## src/rtl/cpu_mem_pkg.sv

```systemverilog
// Shared types and default widths for the CPU data-memory path.
package cpu_mem_pkg;
    localparam int ADDR_W_DEF     = 16;
    localparam int DATA_W_DEF     = 16;
    localparam int MEM_DEPTH_DEF  = 16;
    localparam int RD_LATENCY_DEF = 1;
    localparam int REG_W_DEF      = 3;
    localparam int LAT_CNT_W      = 3;

    typedef enum logic [1:0] {
        IDLE,
        ISSUE,
        WAIT,
        RESP
    } mem_state_t;
endpackage

```

## src/rtl/data_mem_initiator.sv

```systemverilog
// Single-outstanding load/store initiator between the execute stage and data memory.
// All memory-side outputs are registered so strobes are glitch-free and last exactly one cycle.
module data_mem_initiator
    import cpu_mem_pkg::*;
#(
    parameter int ADDR_W     = ADDR_W_DEF,
    parameter int DATA_W     = DATA_W_DEF,
    parameter int MEM_DEPTH  = MEM_DEPTH_DEF,
    parameter int RD_LATENCY = RD_LATENCY_DEF,
    parameter int REG_W      = REG_W_DEF
) (
    input  logic              Clk,
    input  logic              Rst_n,
    input  logic              req_valid,
    output logic              req_ready,
    input  logic              req_write,
    input  logic [ADDR_W-1:0] req_addr,
    input  logic [DATA_W-1:0] req_wdata,
    input  logic [REG_W-1:0]  req_rd,
    output logic              resp_valid,
    input  logic              resp_ready,
    output logic [DATA_W-1:0] resp_data,
    output logic [REG_W-1:0]  resp_rd,
    output logic              resp_fault,
    output logic              Memread,
    output logic              Memwrite,
    output logic              Memtoreg,
    output logic [ADDR_W-1:0] addr,
    output logic [DATA_W-1:0] Datawrite,
    input  logic [DATA_W-1:0] Readdata
);

    // One extra bit keeps the range compare unsigned even when MEM_DEPTH == 2**ADDR_W.
    localparam logic [ADDR_W:0]        DEPTH_LIM = (ADDR_W + 1)'(MEM_DEPTH);
    localparam logic [LAT_CNT_W-1:0]   LAT_INIT  = LAT_CNT_W'(RD_LATENCY);

    mem_state_t            state_reg, state_next;
    logic                  write_reg, write_next;
    logic [LAT_CNT_W-1:0]  cnt_reg, cnt_next;
    logic                  resp_valid_reg, resp_valid_next;
    logic [DATA_W-1:0]     resp_data_reg, resp_data_next;
    logic [REG_W-1:0]      resp_rd_reg, resp_rd_next;
    logic                  resp_fault_reg, resp_fault_next;
    logic                  memread_reg, memread_next;
    logic                  memwrite_reg, memwrite_next;
    logic                  memtoreg_reg, memtoreg_next;
    logic [ADDR_W-1:0]     addr_reg, addr_next;
    logic [DATA_W-1:0]     datawrite_reg, datawrite_next;
    logic                  addr_fault;

    assign addr_fault = ({1'b0, req_addr} >= DEPTH_LIM);

    always_ff @(posedge Clk or negedge Rst_n) begin
        if (!Rst_n) begin
            state_reg      <= IDLE;
            write_reg      <= 1'b0;
            cnt_reg        <= '0;
            resp_valid_reg <= 1'b0;
            resp_data_reg  <= '0;
            resp_rd_reg    <= '0;
            resp_fault_reg <= 1'b0;
            memread_reg    <= 1'b0;
            memwrite_reg   <= 1'b0;
            memtoreg_reg   <= 1'b0;
            addr_reg       <= '0;
            datawrite_reg  <= '0;
        end else begin
            state_reg      <= state_next;
            write_reg      <= write_next;
            cnt_reg        <= cnt_next;
            resp_valid_reg <= resp_valid_next;
            resp_data_reg  <= resp_data_next;
            resp_rd_reg    <= resp_rd_next;
            resp_fault_reg <= resp_fault_next;
            memread_reg    <= memread_next;
            memwrite_reg   <= memwrite_next;
            memtoreg_reg   <= memtoreg_next;
            addr_reg       <= addr_next;
            datawrite_reg  <= datawrite_next;
        end
    end

    always_comb begin
        state_next      = state_reg;
        write_next      = write_reg;
        cnt_next        = cnt_reg;
        resp_valid_next = resp_valid_reg;
        resp_data_next  = resp_data_reg;
        resp_rd_next    = resp_rd_reg;
        resp_fault_next = resp_fault_reg;
        memread_next    = 1'b0;
        memwrite_next   = 1'b0;
        memtoreg_next   = memtoreg_reg;
        addr_next       = addr_reg;
        datawrite_next  = datawrite_reg;

        case (state_reg)
            IDLE: begin
                if (req_valid) begin
                    write_next     = req_write;
                    resp_rd_next   = req_rd;
                    resp_data_next = '0;
                    if (addr_fault) begin
                        // Out-of-range requests never touch the memory port.
                        resp_fault_next = 1'b1;
                        resp_valid_next = 1'b1;
                        memtoreg_next   = 1'b0;
                        state_next      = RESP;
                    end else begin
                        resp_fault_next = 1'b0;
                        addr_next       = req_addr;
                        datawrite_next  = req_wdata;
                        memwrite_next   = req_write;
                        memread_next    = !req_write;
                        memtoreg_next   = !req_write;
                        state_next      = ISSUE;
                    end
                end
            end
            ISSUE: begin
                if (write_reg) begin
                    resp_valid_next = 1'b1;
                    state_next      = RESP;
                end else begin
                    cnt_next   = LAT_INIT;
                    state_next = WAIT;
                end
            end
            WAIT: begin
                cnt_next = cnt_reg - 1'b1;
                if (cnt_reg == LAT_CNT_W'(1)) begin
                    resp_data_next  = Readdata;
                    resp_valid_next = 1'b1;
                    memtoreg_next   = 1'b0;
                    state_next      = RESP;
                end
            end
            RESP: begin
                if (resp_ready) begin
                    resp_valid_next = 1'b0;
                    state_next      = IDLE;
                end
            end
            default: state_next = IDLE;
        endcase
    end

    assign req_ready  = (state_reg == IDLE);
    assign resp_valid = resp_valid_reg;
    assign resp_data  = resp_data_reg;
    assign resp_rd    = resp_rd_reg;
    assign resp_fault = resp_fault_reg;
    assign Memread    = memread_reg;
    assign Memwrite   = memwrite_reg;
    assign Memtoreg   = memtoreg_reg;
    assign addr       = addr_reg;
    assign Datawrite  = datawrite_reg;

endmodule

```

## config.mk

```make
export PLATFORM = asap7
export DESIGN_NAME = data_mem_initiator
export DESIGN_NICKNAME = d
export VERILOG_FILES = /design/src/rtl/cpu_mem_pkg.sv /design/src/rtl/data_mem_initiator.sv
export SDC_FILE = /design/constraint.sdc
export NUM_CORES = 1
export LEC_CHECK = 0
export BUFFER_PORTS_ARGS = -buffer_cell BUFx4_ASAP7_75t_R
export CORE_ASPECT_RATIO = 2
export CORE_MARGIN = 2
export CORE_UTILIZATION = 30
export CORNER = TC
export DETAILED_ROUTE_END_ITERATION = 7
export SLEW_MARGIN = 30
export SYNTH_ARGS = -nofsm -noshare
export SYNTH_HDL_FRONTEND = slang
export SYNTH_SLANG_ARGS = --single-unit
export TNS_END_PERCENT = 30
```

## constraint.sdc

```tcl
# times in ps, capacitances in fF
create_clock -name Clk -period 300 [get_ports Clk]
set_clock_uncertainty 10 [all_clocks]
set_input_delay 15 -clock Clk [delete_from_list [all_inputs] [get_ports Clk]]
set_output_delay 15 -clock Clk [all_outputs]
set_load 3 [all_outputs]
```

## asap7_excerpts/config.mk

```make
# From asap7/config.mk (excerpt)
# The design's config.mk overrides what is set with ?=.
export DONT_USE_CELLS          = *x1p*_ASAP7* *xp*_ASAP7*
export DONT_USE_CELLS          += SDF* ICG*
export IO_PLACER_H             ?= M4
export IO_PLACER_V             ?= M5
export MIN_ROUTING_LAYER       ?= M2
export MIN_CLK_ROUTING_LAYER   ?= M4
export MAX_ROUTING_LAYER       ?= M7
```

## asap7_excerpts/tech.lef

```lef
# From asap7/lef/asap7_tech_1x_201209.lef (excerpt)
LAYER M1
  TYPE ROUTING ;
  DIRECTION VERTICAL ;
  PITCH 0.036 ;
  WIDTH 0.018 ;
END M1
LAYER M2
  TYPE ROUTING ;
  DIRECTION HORIZONTAL ;
  WIDTH 0.018 ;
  PITCH 0.045 0.036 ;
END M2
LAYER M3
  TYPE ROUTING ;
  DIRECTION VERTICAL ;
  PITCH 0.036 ;
  WIDTH 0.018 ;
END M3
LAYER M4
  TYPE ROUTING ;
  DIRECTION HORIZONTAL ;
  PITCH 0.048 ;
  WIDTH 0.024 ;
END M4
LAYER M5
  TYPE ROUTING ;
  DIRECTION VERTICAL ;
  PITCH 0.048 ;
  WIDTH 0.024 ;
END M5
LAYER M6
  TYPE ROUTING ;
  DIRECTION HORIZONTAL ;
  PITCH 0.064 ;
  WIDTH 0.032 ;
END M6
LAYER M7
  TYPE ROUTING ;
  DIRECTION VERTICAL ;
  PITCH 0.064 ;
  WIDTH 0.032 ;
  TYPE ROUTING ;
  DIRECTION VERTICAL ;
END M7
# From asap7/lef/asap7sc7p5t_28_R_1x_220121a.lef (excerpt)
SITE asap7sc7p5t
  CLASS CORE ;
  SIZE 0.054 BY 0.270 ;
END asap7sc7p5t
```

## asap7_excerpts/setRC.tcl

```tcl
# From asap7/setRC.tcl (excerpt)
# kohm/um and fF/um, for estimates until the routed wires are extracted.
set_layer_rc -layer M2 -resistance 4.62311E-02 -capacitance 1.84542E-01
set_layer_rc -layer M3 -resistance 3.63251E-02 -capacitance 1.53955E-01
set_layer_rc -layer M4 -resistance 2.03083E-02 -capacitance 1.89434E-01
set_layer_rc -layer M5 -resistance 1.93005E-02 -capacitance 1.71593E-01
set_layer_rc -layer M6 -resistance 1.18619E-02 -capacitance 1.76146E-01
set_layer_rc -layer M7 -resistance 1.25311E-02 -capacitance 1.47030E-01
set_wire_rc -signal -resistance 3.23151E-02 -capacitance 1.73323E-01
set_wire_rc -clock -resistance 5.13971E-02 -capacitance 1.44549E-01
```

## asap7_excerpts/cells.lib

```liberty
/* Excerpt of the cell library that the flow read, with its values unchanged. It holds, for a
   selection of cell families, the type with the most total area after synthesis of run 1. Some
   cells of the worst setup path after layout of run 1 are included. Delay tables are given for some
   arcs of that path. Units and nominal conditions, the same in each file, are given once. Other
   cells, attributes and tables are omitted. */
/* asap7/lib/NLDM/asap7sc7p5t_AO_RVT_TT_nldm_211120.lib.gz */
library (asap7sc7p5t_AO_RVT_TT_nldm_211120) {
  delay_model : table_lookup;
  capacitive_load_unit (1,ff);
  leakage_power_unit : "1pW";
  time_unit : "1ps";
  voltage_unit : "1V";
  nom_temperature : 25;
  nom_voltage : 0.7;
  operating_conditions (PVT_0P7V_25C) {
    process : 1;
    temperature : 25;
    voltage : 0.7;
  }
  cell (AO21x1_ASAP7_75t_R) {
    area : 0.08748;
    leakage_power () {
      value : 121.333;
    }
    pin (Y) {
      direction : output;
      function : "(A1 * A2) + (B)";
      max_capacitance : 46.08;
    }
    pin (A1) {
      direction : input;
      capacitance : 0.556025;
    }
    pin (A2) {
      direction : input;
      capacitance : 0.57002;
    }
    pin (B) {
      direction : input;
      capacitance : 0.570737;
    }
  }
}
/* asap7/lib/NLDM/asap7sc7p5t_INVBUF_RVT_TT_nldm_220122.lib.gz */
library (asap7sc7p5t_INVBUF_RVT_TT_nldm_211120) {
  cell (INVx1_ASAP7_75t_R) {
    area : 0.04374;
    leakage_power () {
      value : 51.1588;
    }
    pin (Y) {
      direction : output;
      function : "!A";
      max_capacitance : 46.08;
    }
    pin (A) {
      direction : input;
      capacitance : 0.619928;
    }
  }
}
/* asap7/lib/NLDM/asap7sc7p5t_OA_RVT_TT_nldm_211120.lib.gz */
library (asap7sc7p5t_OA_RVT_TT_nldm_211120) {
  cell (OA211x2_ASAP7_75t_R) {
    area : 0.11664;
    leakage_power () {
      value : 158.446;
    }
    pin (Y) {
      direction : output;
      function : "(A1 * B * C) + (A2 * B * C)";
      max_capacitance : 92.16;
    }
    pin (A1) {
      direction : input;
      capacitance : 0.488092;
    }
    pin (A2) {
      direction : input;
      capacitance : 0.516908;
    }
    pin (B) {
      direction : input;
      capacitance : 0.393812;
    }
    pin (C) {
      direction : input;
      capacitance : 0.404454;
    }
  }
}
/* asap7/lib/NLDM/asap7sc7p5t_SEQ_RVT_TT_nldm_220123.lib */
library (asap7sc7p5t_SEQ_RVT_TT_nldm_220123) {
  cell (DFFASRHQNx1_ASAP7_75t_R) {
    area : 0.37908;
    leakage_power () {
      value : 288.555;
    }
    pin (QN) {
      direction : output;
      function : "IQN";
      max_capacitance : 46.08;
    }
    pin (CLK) {
      direction : input;
      capacitance : 0.462899;
    }
    pin (D) {
      direction : input;
      capacitance : 0.561679;
    }
    pin (RESETN) {
      direction : input;
      capacitance : 0.73979;
    }
    pin (SETN) {
      direction : input;
      capacitance : 1.07945;
    }
    ff (IQN,IQNN) {
      clear : "!SETN";
      clocked_on : "CLK";
      next_state : "!D";
      preset : "!RESETN";
    }
  }
}
/* asap7/lib/NLDM/asap7sc7p5t_SIMPLE_RVT_TT_nldm_211120.lib.gz */
library (asap7sc7p5t_SIMPLE_RVT_TT_nldm_211120) {
  lu_table_template (delay_template_7x7_x1) {
    variable_1 : input_net_transition;
    variable_2 : total_output_net_capacitance;
  }
  cell (AND2x2_ASAP7_75t_R) {
    area : 0.08748;
    leakage_power () {
      value : 149.786;
    }
    pin (Y) {
      direction : output;
      function : "(A * B)";
      max_capacitance : 92.16;
    }
    pin (A) {
      direction : input;
      capacitance : 0.483326;
    }
    pin (B) {
      direction : input;
      capacitance : 0.526322;
    }
  }
  cell (NOR2x1_ASAP7_75t_R) {
    area : 0.08748;
    pin (Y) {
      direction : output;
      function : "(!A * !B)";
      max_capacitance : 46.08;
      timing () {
        related_pin : "B";
        timing_sense : negative_unate;
        timing_type : combinational;
        cell_rise (delay_template_7x7_x1) {
          index_1 ("5, 10, 20, 40, 80, 160, 320");
          index_2 ("0.72, 1.44, 2.88, 5.76, 11.52, 23.04, 46.08");
          values ( \
            "8.21993, 11.1629, 16.8677, 28.0452, 50.4656, 95.2178, 184.709", \
            "9.71345, 12.7294, 18.3724, 29.6078, 52.0548, 96.8005, 186.4", \
            "12.2779, 15.8252, 21.623, 32.8967, 55.2697, 99.886, 189.438", \
            "15.6756, 20.4139, 27.8606, 39.4473, 61.8779, 106.531, 195.971", \
            "19.9003, 26.358, 36.3008, 51.8688, 75.5422, 120.47, 208.914", \
            "25.2662, 33.8815, 47.4124, 68.0857, 99.8104, 147.629, 237.408", \
            "31.9081, 43.0836, 61.2083, 89.1961, 132.093, 195.567, 292.277" \
          );
        }
      }
    }
    pin (A) {
      direction : input;
      capacitance : 1.00136;
    }
    pin (B) {
      direction : input;
      capacitance : 1.01718;
    }
  }
  cell (OR4x2_ASAP7_75t_R) {
    area : 0.11664;
    pin (Y) {
      direction : output;
      function : "(A) + (B) + (C) + (D)";
      max_capacitance : 92.16;
      timing () {
        related_pin : "D";
        timing_sense : positive_unate;
        timing_type : combinational;
        cell_fall (delay_template_7x7_x1) {
          index_1 ("5, 10, 20, 40, 80, 160, 320");
          index_2 ("1.44, 2.88, 5.76, 11.52, 23.04, 46.08, 92.16");
          values ( \
            "45.4296, 50.1401, 57.5439, 69.523, 90.2096, 128.554, 203.711", \
            "46.4845, 51.2015, 58.6112, 70.5957, 91.2721, 129.644, 204.758", \
            "48.3462, 53.0483, 60.4721, 72.4576, 93.1224, 131.505, 206.642", \
            "51.7087, 56.423, 63.8221, 75.8434, 96.5163, 134.886, 210.027", \
            "57.3003, 62.1038, 69.6292, 81.6375, 102.422, 140.747, 215.881", \
            "65.2709, 70.2597, 78.069, 90.4628, 111.522, 150.211, 225.392", \
            "78.0544, 83.3712, 91.613, 104.494, 126.104, 165.046, 240.467" \
          );
        }
      }
    }
    pin (A) {
      direction : input;
      capacitance : 0.594252;
    }
    pin (B) {
      direction : input;
      capacitance : 0.551577;
    }
    pin (C) {
      direction : input;
      capacitance : 0.548324;
    }
    pin (D) {
      direction : input;
      capacitance : 0.565738;
    }
  }
}
```

Word-level counts from Yosys, hierarchy flattened
Index checks and enable logic that the tools add are counted.
- add/sub/neg operators: 1
- multiply operators: 0
- divide/modulo/power cells: 0
- $lt $le $gt $ge: 1
- equal/unequal tests: 10
- shifts and indexed selects: 0
- multiplexer cells: 27
- bitwise operators: 1
- reduce and logical (&&, ||, !) cells: 10
- operators with widths (kind ; count):
    two-way mux 16 bit ; 2
    case mux 16 bit (2 select lines) ; 1
    greater-or-equal comparator 16 x 5 -> 1 bit, second input constant ; 1
    two-way mux 1 bit ; 15
    != test 2 bit, second input constant ; 5
    AND reduction 3 bit ; 3
    two-way mux 2 bit ; 4
    case mux 2 bit (4 select lines) ; 1
    case mux 3 bit (2 select lines) ; 1
    AND reduction 5 bit ; 1
    == test 2 bit, second input constant ; 2
    case mux 1 bit (4 select lines) ; 1
    AND reduction 2 bit ; 2
    nonzero test 2 bit ; 2
    == test 3 x 1 -> 1 bit, second input constant ; 1
    two-way mux 3 bit ; 1
    subtractor 3 x 1 -> 3 bit, second input constant ; 1
    == test 2 x 1 -> 1 bit, second input constant ; 1
    zero test 2 bit ; 1
    != test 2 x 1 -> 1 bit, second input constant ; 1
    case mux 1 bit (2 select lines) ; 1
    zero test 1 bit ; 1
    NOT 1 bit ; 1
- register bits after elaboration: 62
- latch bits: 0
- memory bits (writable): 0
- ROM bits: 0
- input bits: 56
- output and inout bits: 57
- word-level logic and storage cells: 62
- memories: 0

Longest topological paths before layout
Gate-level depths: netlist of run 1.
- word-level depth: 4
- depth in mapped cells: 6
- depth with buffers taken out: 4

Worst setup path before layout of run 1
Ideal clock, no wire load.
- path type: flip-flop to flip-flop
- from: register state_reg[0]
- to: register resp_data_reg[10] (netlist: resp_data[10])
- setup time: 19.2 ps
- arrival: 225.8 ps
- required time: 270.8 ps
- setup slack: 45.0 ps
- stages on the path, launching flop included: 6
- path buffers: 2
- clock period less this slack: 255.0 ps
- cell sequence: DFFASRHQNx1 BUFx3 AND3x1 AOI21x1 BUFx2 AO21x1
- cells in the longest elaborated chain, start to end: 3
- elaborated cells between the ends (all ways): 7
- classes of those cells: 3 x eq/ne; 1 x mux; 3 x reduce/logical
- RTL lines (what ; line ; source):
    from (decl) ; data_mem_initiator.sv:37 ; mem_state_t state_reg, state_next;
    from (signal assigned) ; data_mem_initiator.sv:68 ; state_reg <= state_next;
    == test 2 bit or zero test 2 bit (tied branches) ; data_mem_initiator.sv:97 ; case (state_reg)
    != test 2 bit (no line) or nonzero test 2 bit (tied branches) ; - ;
    AND reduction 3 bit (no line) ; - ;
    to (signal assigned) ; data_mem_initiator.sv:72 ; resp_data_reg <= resp_data_next;
    to (decl) ; data_mem_initiator.sv:41 ; logic [DATA_W-1:0] resp_data_reg, resp_data_next;
Parallel ways exist; a longest one is shown, timed or not.
A chain may end at the register's enable or synchronous reset.

Worst setup path in the final report of run 1
- from: register state_reg[1]
- to: register memread_reg (netlist: Memread)
- cells in the longest elaborated chain, start to end: 2
- RTL lines (what ; line ; source):
    zero test 2 bit ; data_mem_initiator.sv:97 ;
    two-way mux 1 bit ; data_mem_initiator.sv:97 ;
    named net memread_next ; data_mem_initiator.sv:44 ; logic memread_reg, memread_next;
    to (signal assigned) ; data_mem_initiator.sv:75 ; memread_reg <= memread_next;
    to (decl) ; data_mem_initiator.sv:44 ;
The timed path passes the listed nets, and every way through them passes these cells.

The excerpt's cells in the synthesized netlist of run 1
- instances and area (cell type ; count ; total area (um^2)):
    DFFASRHQNx1 ; 62 ; 23.503
    AND2x2 ; 37 ; 3.237
    INVx1 ; 66 ; 2.887
    AO21x1 ; 31 ; 2.712
    OA211x2 ; 6 ; 0.700
    OR4x2 ; 1 ; 0.117
    NOR2x1 ; 1 ; 0.087
    types not in the excerpt (16) ; 71 ; 7.144
    total ; 275 ; 40.387

Slew, load and delay along the final worst setup path of run 1
With extracted wires. A load is pins plus wire; the timer also models wire resistance, so a delay can differ from the table's value at that load.
- path type: flip-flop to flip-flop
- clock arrival at the launching flip-flop: 60.6 ps
- arcs (cell type ; pins ; edge in and out ; wire delay to the input (ps) ; input transition (ps) ; load capacitance (fF) ; arc delay (ps) ; arrival at the output (ps)):
    DFFASRHQNx1 ; CLK -> QN ; rise -> rise ; 0.0 ; 20.5 ; 6.11 ; 85.5 ; 146.1
    NAND3x2 ; B -> Y ; rise -> fall ; 0.6 ; 67.9 ; 1.55 ; 17.0 ; 163.7
    OR4x2 ; D -> Y ; fall -> fall ; 0.2 ; 17.9 ; 15.77 ; 77.1 ; 241.0
    BUFx3 ; A -> Y ; fall -> fall ; 1.7 ; 72.1 ; 9.95 ; 45.9 ; 288.6
    NOR2x1 ; B -> Y ; fall -> rise ; 0.7 ; 30.6 ; 0.57 ; 13.2 ; 302.5
    BUFx2 ; A -> Y ; rise -> rise ; 0.0 ; 15.2 ; 0.66 ; 18.9 ; 321.4
- arrival: 321.5 ps
- required time: 334.0 ps
- setup slack: 12.5 ps

==> flow_summary.ini, run 1 <==
[sta]
layout_min_cycle_time_ps = 287.5
fin_crit_sh = 0.9582
finalSetupTns_ps = 0
worstMarginPinSlew_ps = 115.5
grt_setup_unrepaired = no
setup_viol = 0
slew_headroom = 0.6390
hold_slack_ps = 3.181
hold_viol_final = 0
maxSlewViolCount = 0
max_freq_mhz = 3479

[place]
hpwl_um = 783.6
place_congestion = 0.5201
portBuffers = 112

[die]
fp.coreArea_um2 = 131.2
dieHeight_um = 20.41
initial_core_util = 0.3078
die_w_um = 12.20
dieArea_um2 = 249.1
pin_count = 113
placementRows = 60

[global_routing]
grt_use_total = 0.05254
grt_pass1_wl_mm = 1.680
grt_util_m2 = 0.1252
grtUsagem4 = 0.03271
grt_overflow = 0
grt_busiest_layer = M2
first_global_vias = 3129
m3_usage = 0.08861
grt_max_degree = 63

[worst_setup_path]
cp.arrival_ps = 321
worstSetupPathType = flip-flop to flip-flop
crit_path_end_kind = flip-flop
slowest_stage = DFFASRHQNx1
critPathMaxStageDelay_ps = 86
worstPathCellList = NAND3x2, OR4x2, BUFx3, NOR2x1, BUFx2
cp-start-kind = flip-flop
cp.required_ps = 334
critical_path.max_fanout = 22

[clocking]
insertion_delay_ps = 61
cts.sinks = 62
cts_inserted_buffers = 9
postCtsSetupBuffers = 0
clockBufferDepth = 2
cts_root_buf = BUFx4
clk_pin_slew_ps = 20
cts_tree = done
h-tree-depth = 3

[min_path]
hp-class = input pin to flip-flop

[synthesis]
synth_area_leaders = DFFASRHQNx1 (58%), AND2x2 (8.0%), INVx1 (7.1%), AO21x1 (6.7%), AND4x1 (4.0%)
synth-main-ff-cell = DFFASRHQNx1
synth_top_cell_area_share = 0.5819
netlist_instances = 275
synth_area_um2 = 40.39
yosysSeqAreaShare = 0.5819
avgSynthCellArea_um2 = 0.1469
ys_ff_latch = 62
yosysTopAreaCell = DFFASRHQNx1
yosysMostFrequentCell = INVx1
ys_types = 23
yosys_warnings = 1
synthArstFlopShare = 1.000
synth_commonest_cells = INVx1 (66), DFFASRHQNx1 (62), AND2x2 (37)

[routing]
post-route-drc-count = 0
drt_pass1_iterations = 2
ant_nets = 0
num_vias = 3326
wl_mm = 1.077
avgRoutedWirePerCell_um = 1.620
drt-initial-drc-count = 108
viasPerCell = 5.002

[cells_and_area]
area_delta_synth_final_pct = 62.60
fill_cells = 685
regArea_um2 = 23.50
antenna_cells = 0
nNetsFinal = 596
drive_gt1_frac = 0.5248
multi_input_area_um2 = 12.76

[pwr]
max-vdd-ir-drop_mv = 3.060
p_leak_nw = 55.27
power_density_nw_per_um2 = 12330

[status]
outcome = finished, final reports clean

[run]
cap_violations = 0
[logic make-up (layout without fill, tap and decap cells)]
group | Yosys count | count (layout) | synth area share
AOI/OAI and AO/OA | 58 | 58 | 0.1386
buffers and inverters | 79 | 288 | 0.1011
DFF | 62 | 62 | 0.5819
other | 1 | 62 | 0.001083
and+or+nand+nor | 75 | 75 | 0.1773
[final cells by class]
type                    count  area share
clock inverters             2    0.002220
repair buffers            206      0.2820
multi-input cells         133      0.1943
well taps                 120     0.05329
clock buffers              14     0.02509
inverters                  66     0.04396
tie cells                  62     0.04130
flip-flops and latches     62      0.3579
[power by group]
part           switching, mW  internal [mW]  leakage [nW]
clock                 0.0869          0.102          2.22
sequential            0.0242          0.236          9.46
combinational          0.180          0.181          43.6
total                  0.291          0.518          55.3
[layer usage]
metal / share of wire / wire (um)
M3: 0.40 / 432
M2: 0.44 / 477
M6: 0 / 0
M4: 0.13 / 135
M5: 0.029 / 31
M7: 0 / 0
[worst max-delay path, delay by kind of cell (launching register included)]
kind | cells | cell delay [ps]
buffers and inverters | 2 | 65
and+or+nand+nor | 3 | 107
DFF | 1 | 86
[worst paths after layout]
| kind | from | endpoint | slack, ps | cells past startpoint |
|---|---|---|---|---|
| worst max-delay path | state_reg[1]$_DFFE_PN0P_ | Memread$_DFF_PN0_ | 13 | 5 |
| worst min-delay path | req_rd[0] | resp_rd[0]$_DFFE_PN0P_ | 3 | 4 |
| worst max register to register | state_reg[1]$_DFFE_PN0P_ | Memread$_DFF_PN0_ | 13 | 5 |
| worst min register to register | Memtoreg$_DFFE_PN0P_ | Memtoreg$_DFFE_PN0P_ | 46 | 1 |
| max in group asynchronous | Rst_n | resp_data[8]$_DFFE_PN0P_ | 225 | 5 |
| min in group asynchronous | Rst_n | addr[13]$_DFFE_PN0P_ | 17 | 5 |
[metrics by stage]
step / cell area, um2 / total power, mW / utilization / instances / worst slack (ps)
2_1_floorplan: 43.05 / 0.5052 / - / 336 / 44.96
3_3_place_gp: 57.40 / 0.6060 / 0.4374 / 562 / 20.98
3_5_place_dp: 57.40 / 0.6085 / 0.4374 / 562 / 18.00
4_1_cts: 65.35 / 0.8161 / 0.4980 / 661 / 5.116
5_1_grt: 65.67 / 0.8442 / 0.5004 / 665 / 1.620
6_report: 65.67 / 0.8094 / 0.5004 / 665 / 12.53
[placed cells by master (no fill, tap or decap), types with 3 or more instances in the layout]
| master | instances |
|---|---|
| BUFx4 | 121 |
| BUFx2 | 88 |
| INVx1 | 66 |
| DFFASRHQNx1 | 62 |
| TIEHIx1 | 62 |
| AND2x2 | 37 |
| AO21x1 | 31 |
| AND4x1 | 16 |
| AO21x2 | 14 |
| OR3x1 | 6 |
| OA211x2 | 6 |
| BUFx3 | 6 |
| OR4x1 | 5 |
| NAND2x1 | 4 |
| OA21x2 | 4 |
| AND3x1 | 3 |
[repair_timing]
action | in CTS | in global routing
hold buffers | 83 | 4
endpoints found under the hold margin | 107 | 7
setup endpoints to repair | 0 | 1
No activity file was read; power rests on OpenSTA's default activity.
==> inputs of run 2 (changes only) <==
Settings changed: CORE_ASPECT_RATIO 2 to 1.2.
==> run 2 against run 1 <==
  * Register-to-register slack better by 15 ps
  * Via count is 0.39% higher
  * Largest power group unchanged
  * Die area fell by 2.1%
  * Setup slack better by 5.1 ps
  * Count of clock-buffer cells in the layout is the same
  * Critical endpoint is now req_ready
  * Fmax is 1.8% higher
  * Global-route usage grew 0.11 points
==> flow_summary.ini, run 2 (same netlist as run 1, synthesis figures left out) <==
[status]
outcome = finished, final reports clean

[clocking]
cts.sinks = 62
cts_tree = done
clockBufferDepth = 2
insertion_delay_ps = 60
postCtsSetupBuffers = 0
h-tree-depth = 3
cts_root_buf = BUFx4
clk_pin_slew_ps = 21
cts_inserted_buffers = 9

[die]
fp.coreArea_um2 = 130.8
pin_count = 113
die_w_um = 14.59
dieHeight_um = 16.71
dieArea_um2 = 243.8
initial_core_util = 0.3088
placementRows = 46

[pwr]
p_total_uw = 810.8
power_density_nw_per_um2 = 12500
p_leak_nw = 55.30
max-vdd-ir-drop_mv = 3.920

[worst_setup_path]
cp.required_ps = 275
cp.arrival_ps = 257
slowest_stage = DFFASRHQNx1
crit_path_end_kind = primary output
cp_top_family = buffers and inverters
r2r-end = resp_data[3]$_DFFE_PN0P_
worstPathCellList = BUFx4f, NAND2x1, INVx1, BUFx4
reg2reg_depth = 4
r2r_start = state_reg[0]$_DFFE_PN0P_
cp-start-kind = flip-flop
reg2reg_slack_ps = 27
critical_path.max_fanout = 28
critPathMaxStageDelay_ps = 76
worst-path-buf-inv = 3
worstSetupPathType = flip-flop to primary output

[cells_and_area]
area_delta_synth_final_pct = 60.58
final_cell_mix = BUFx4 (121), BUFx2 (86), INVx1 (66), DFFASRHQNx1 (62), TIEHIx1 (62)
mostFrequentLayoutCell = BUFx4
antenna_cells = 0
nNetsFinal = 595
postLayoutCoreUtil = 0.4959
drive_gt1_frac = 0.5239

[routing]
post-route-drc-count = 0
dr_wl_m4_um = 123
viasPerCell = 5.250
wl_mm = 1.064
avgRoutedWirePerCell_um = 1.673
drt-initial-drc-count = 43
ant_nets = 0
wl_m2_um = 411
num_vias = 3339
drt_pass1_iterations = 2
dr_wl_m3_um = 472

[global_routing]
first_global_vias = 3312
grt_use_total = 0.05364
grt_max_degree = 63
grt_overflow = 0
grt_pass1_wl_mm = 1.686

[sta]
max_freq_mhz = 3541
setup_viol = 0
hold_viol_final = 0
maxSlewViolCount = 0
finalSetupTns_ps = 0
grt_setup_unrepaired = no
worstMarginPinSlew_ps = 134.2
layout_min_cycle_time_ps = 282.4
slew_headroom = 0.5805
fin_crit_sh = 0.9412

[place]
hpwl_um = 787.4
place_congestion = 0.5493
portBuffers = 112

[min_path]
hold_start = req_wdata[3]
min_to = Datawrite[3]$_DFFE_PN0P_
hold_depth = 4
hp-class = input pin to flip-flop

[run]
cap_violations = 0
## run 2: changes by cell type in the layout (fill, tap and decap cells not counted), sizes merged
cell / previous run / this run
BUF: 220 / 219
## run 2: worst max path at each step
stage | start | endpoint | cells after the start
final | state_reg[0]$_DFFE_PN0P_ | req_ready | 4
after floorplan | state_reg[0]$_DFFE_PN0P_ | resp_data[10]$_DFFE_PN0P_ | 5
after CTS | state_reg[0]$_DFFE_PN0P_ | req_ready | 4
after global routing | state_reg[0]$_DFFE_PN0P_ | req_ready | 4
after global placement | state_reg[0]$_DFFE_PN0P_ | resp_data[9]$_DFFE_PN0P_ | 4
after detailed placement | state_reg[0]$_DFFE_PN0P_ | resp_data[0]$_DFFE_PN0P_ | 4
## run 2: routing by layer
metal,part of all wire,global-route usage
M5,0.053,0.02227
M3,0.44,0.09790
M2,0.39,0.1152
M6,0,0
M7,0,0
M4,0.12,0.02910
## run 2: worst reg2reg max path: cells and delay by family, from the launching register on
| family | cells | stage delay, ps |
|---|---|---|
| flip-flops | 1 | 76 |
| AND/OR/NAND/NOR | 1 | 37 |
| buffers and inverters | 1 | 44 |
| AO/OA/AOI/OAI | 2 | 88 |
## run 2: what timing repair did
item	CTS	global route
endpoints found under the hold margin	107	5
setup endpoints to repair	0	1
hold buffers	84	2
## run 2: cell type report
class,count,area [um2]
fill,655,65.93
sequential,62,23.50
timing repair buffer,205,18.44
multi-input combinational,133,12.76
inverter,66,2.887
tie,62,2.712
tap,92,2.683
clock buffer,14,1.720
clock inverter,2,0.1458
## run 2: power by group
part | total (mW) | switching, mW | internal, mW
logic | 0.360 | 0.180 | 0.180
registers | 0.259 | 0.0226 | 0.236
clock network | 0.192 | 0.0850 | 0.107
total | 0.811 | 0.288 | 0.523
## run 2: per-stage QoR
stage               cell area [um2]  instances  setup WS (ps)  hold WS [ps]
floorplan                     43.05        336          44.96        -16.16
global placement              56.59        534          24.86         27.49
detailed placement            56.59        534          20.94         27.73
CTS                           64.68        634          7.803         1.151
global route                  64.85        636          4.043         1.269
finish                        64.85        636          17.63         4.841
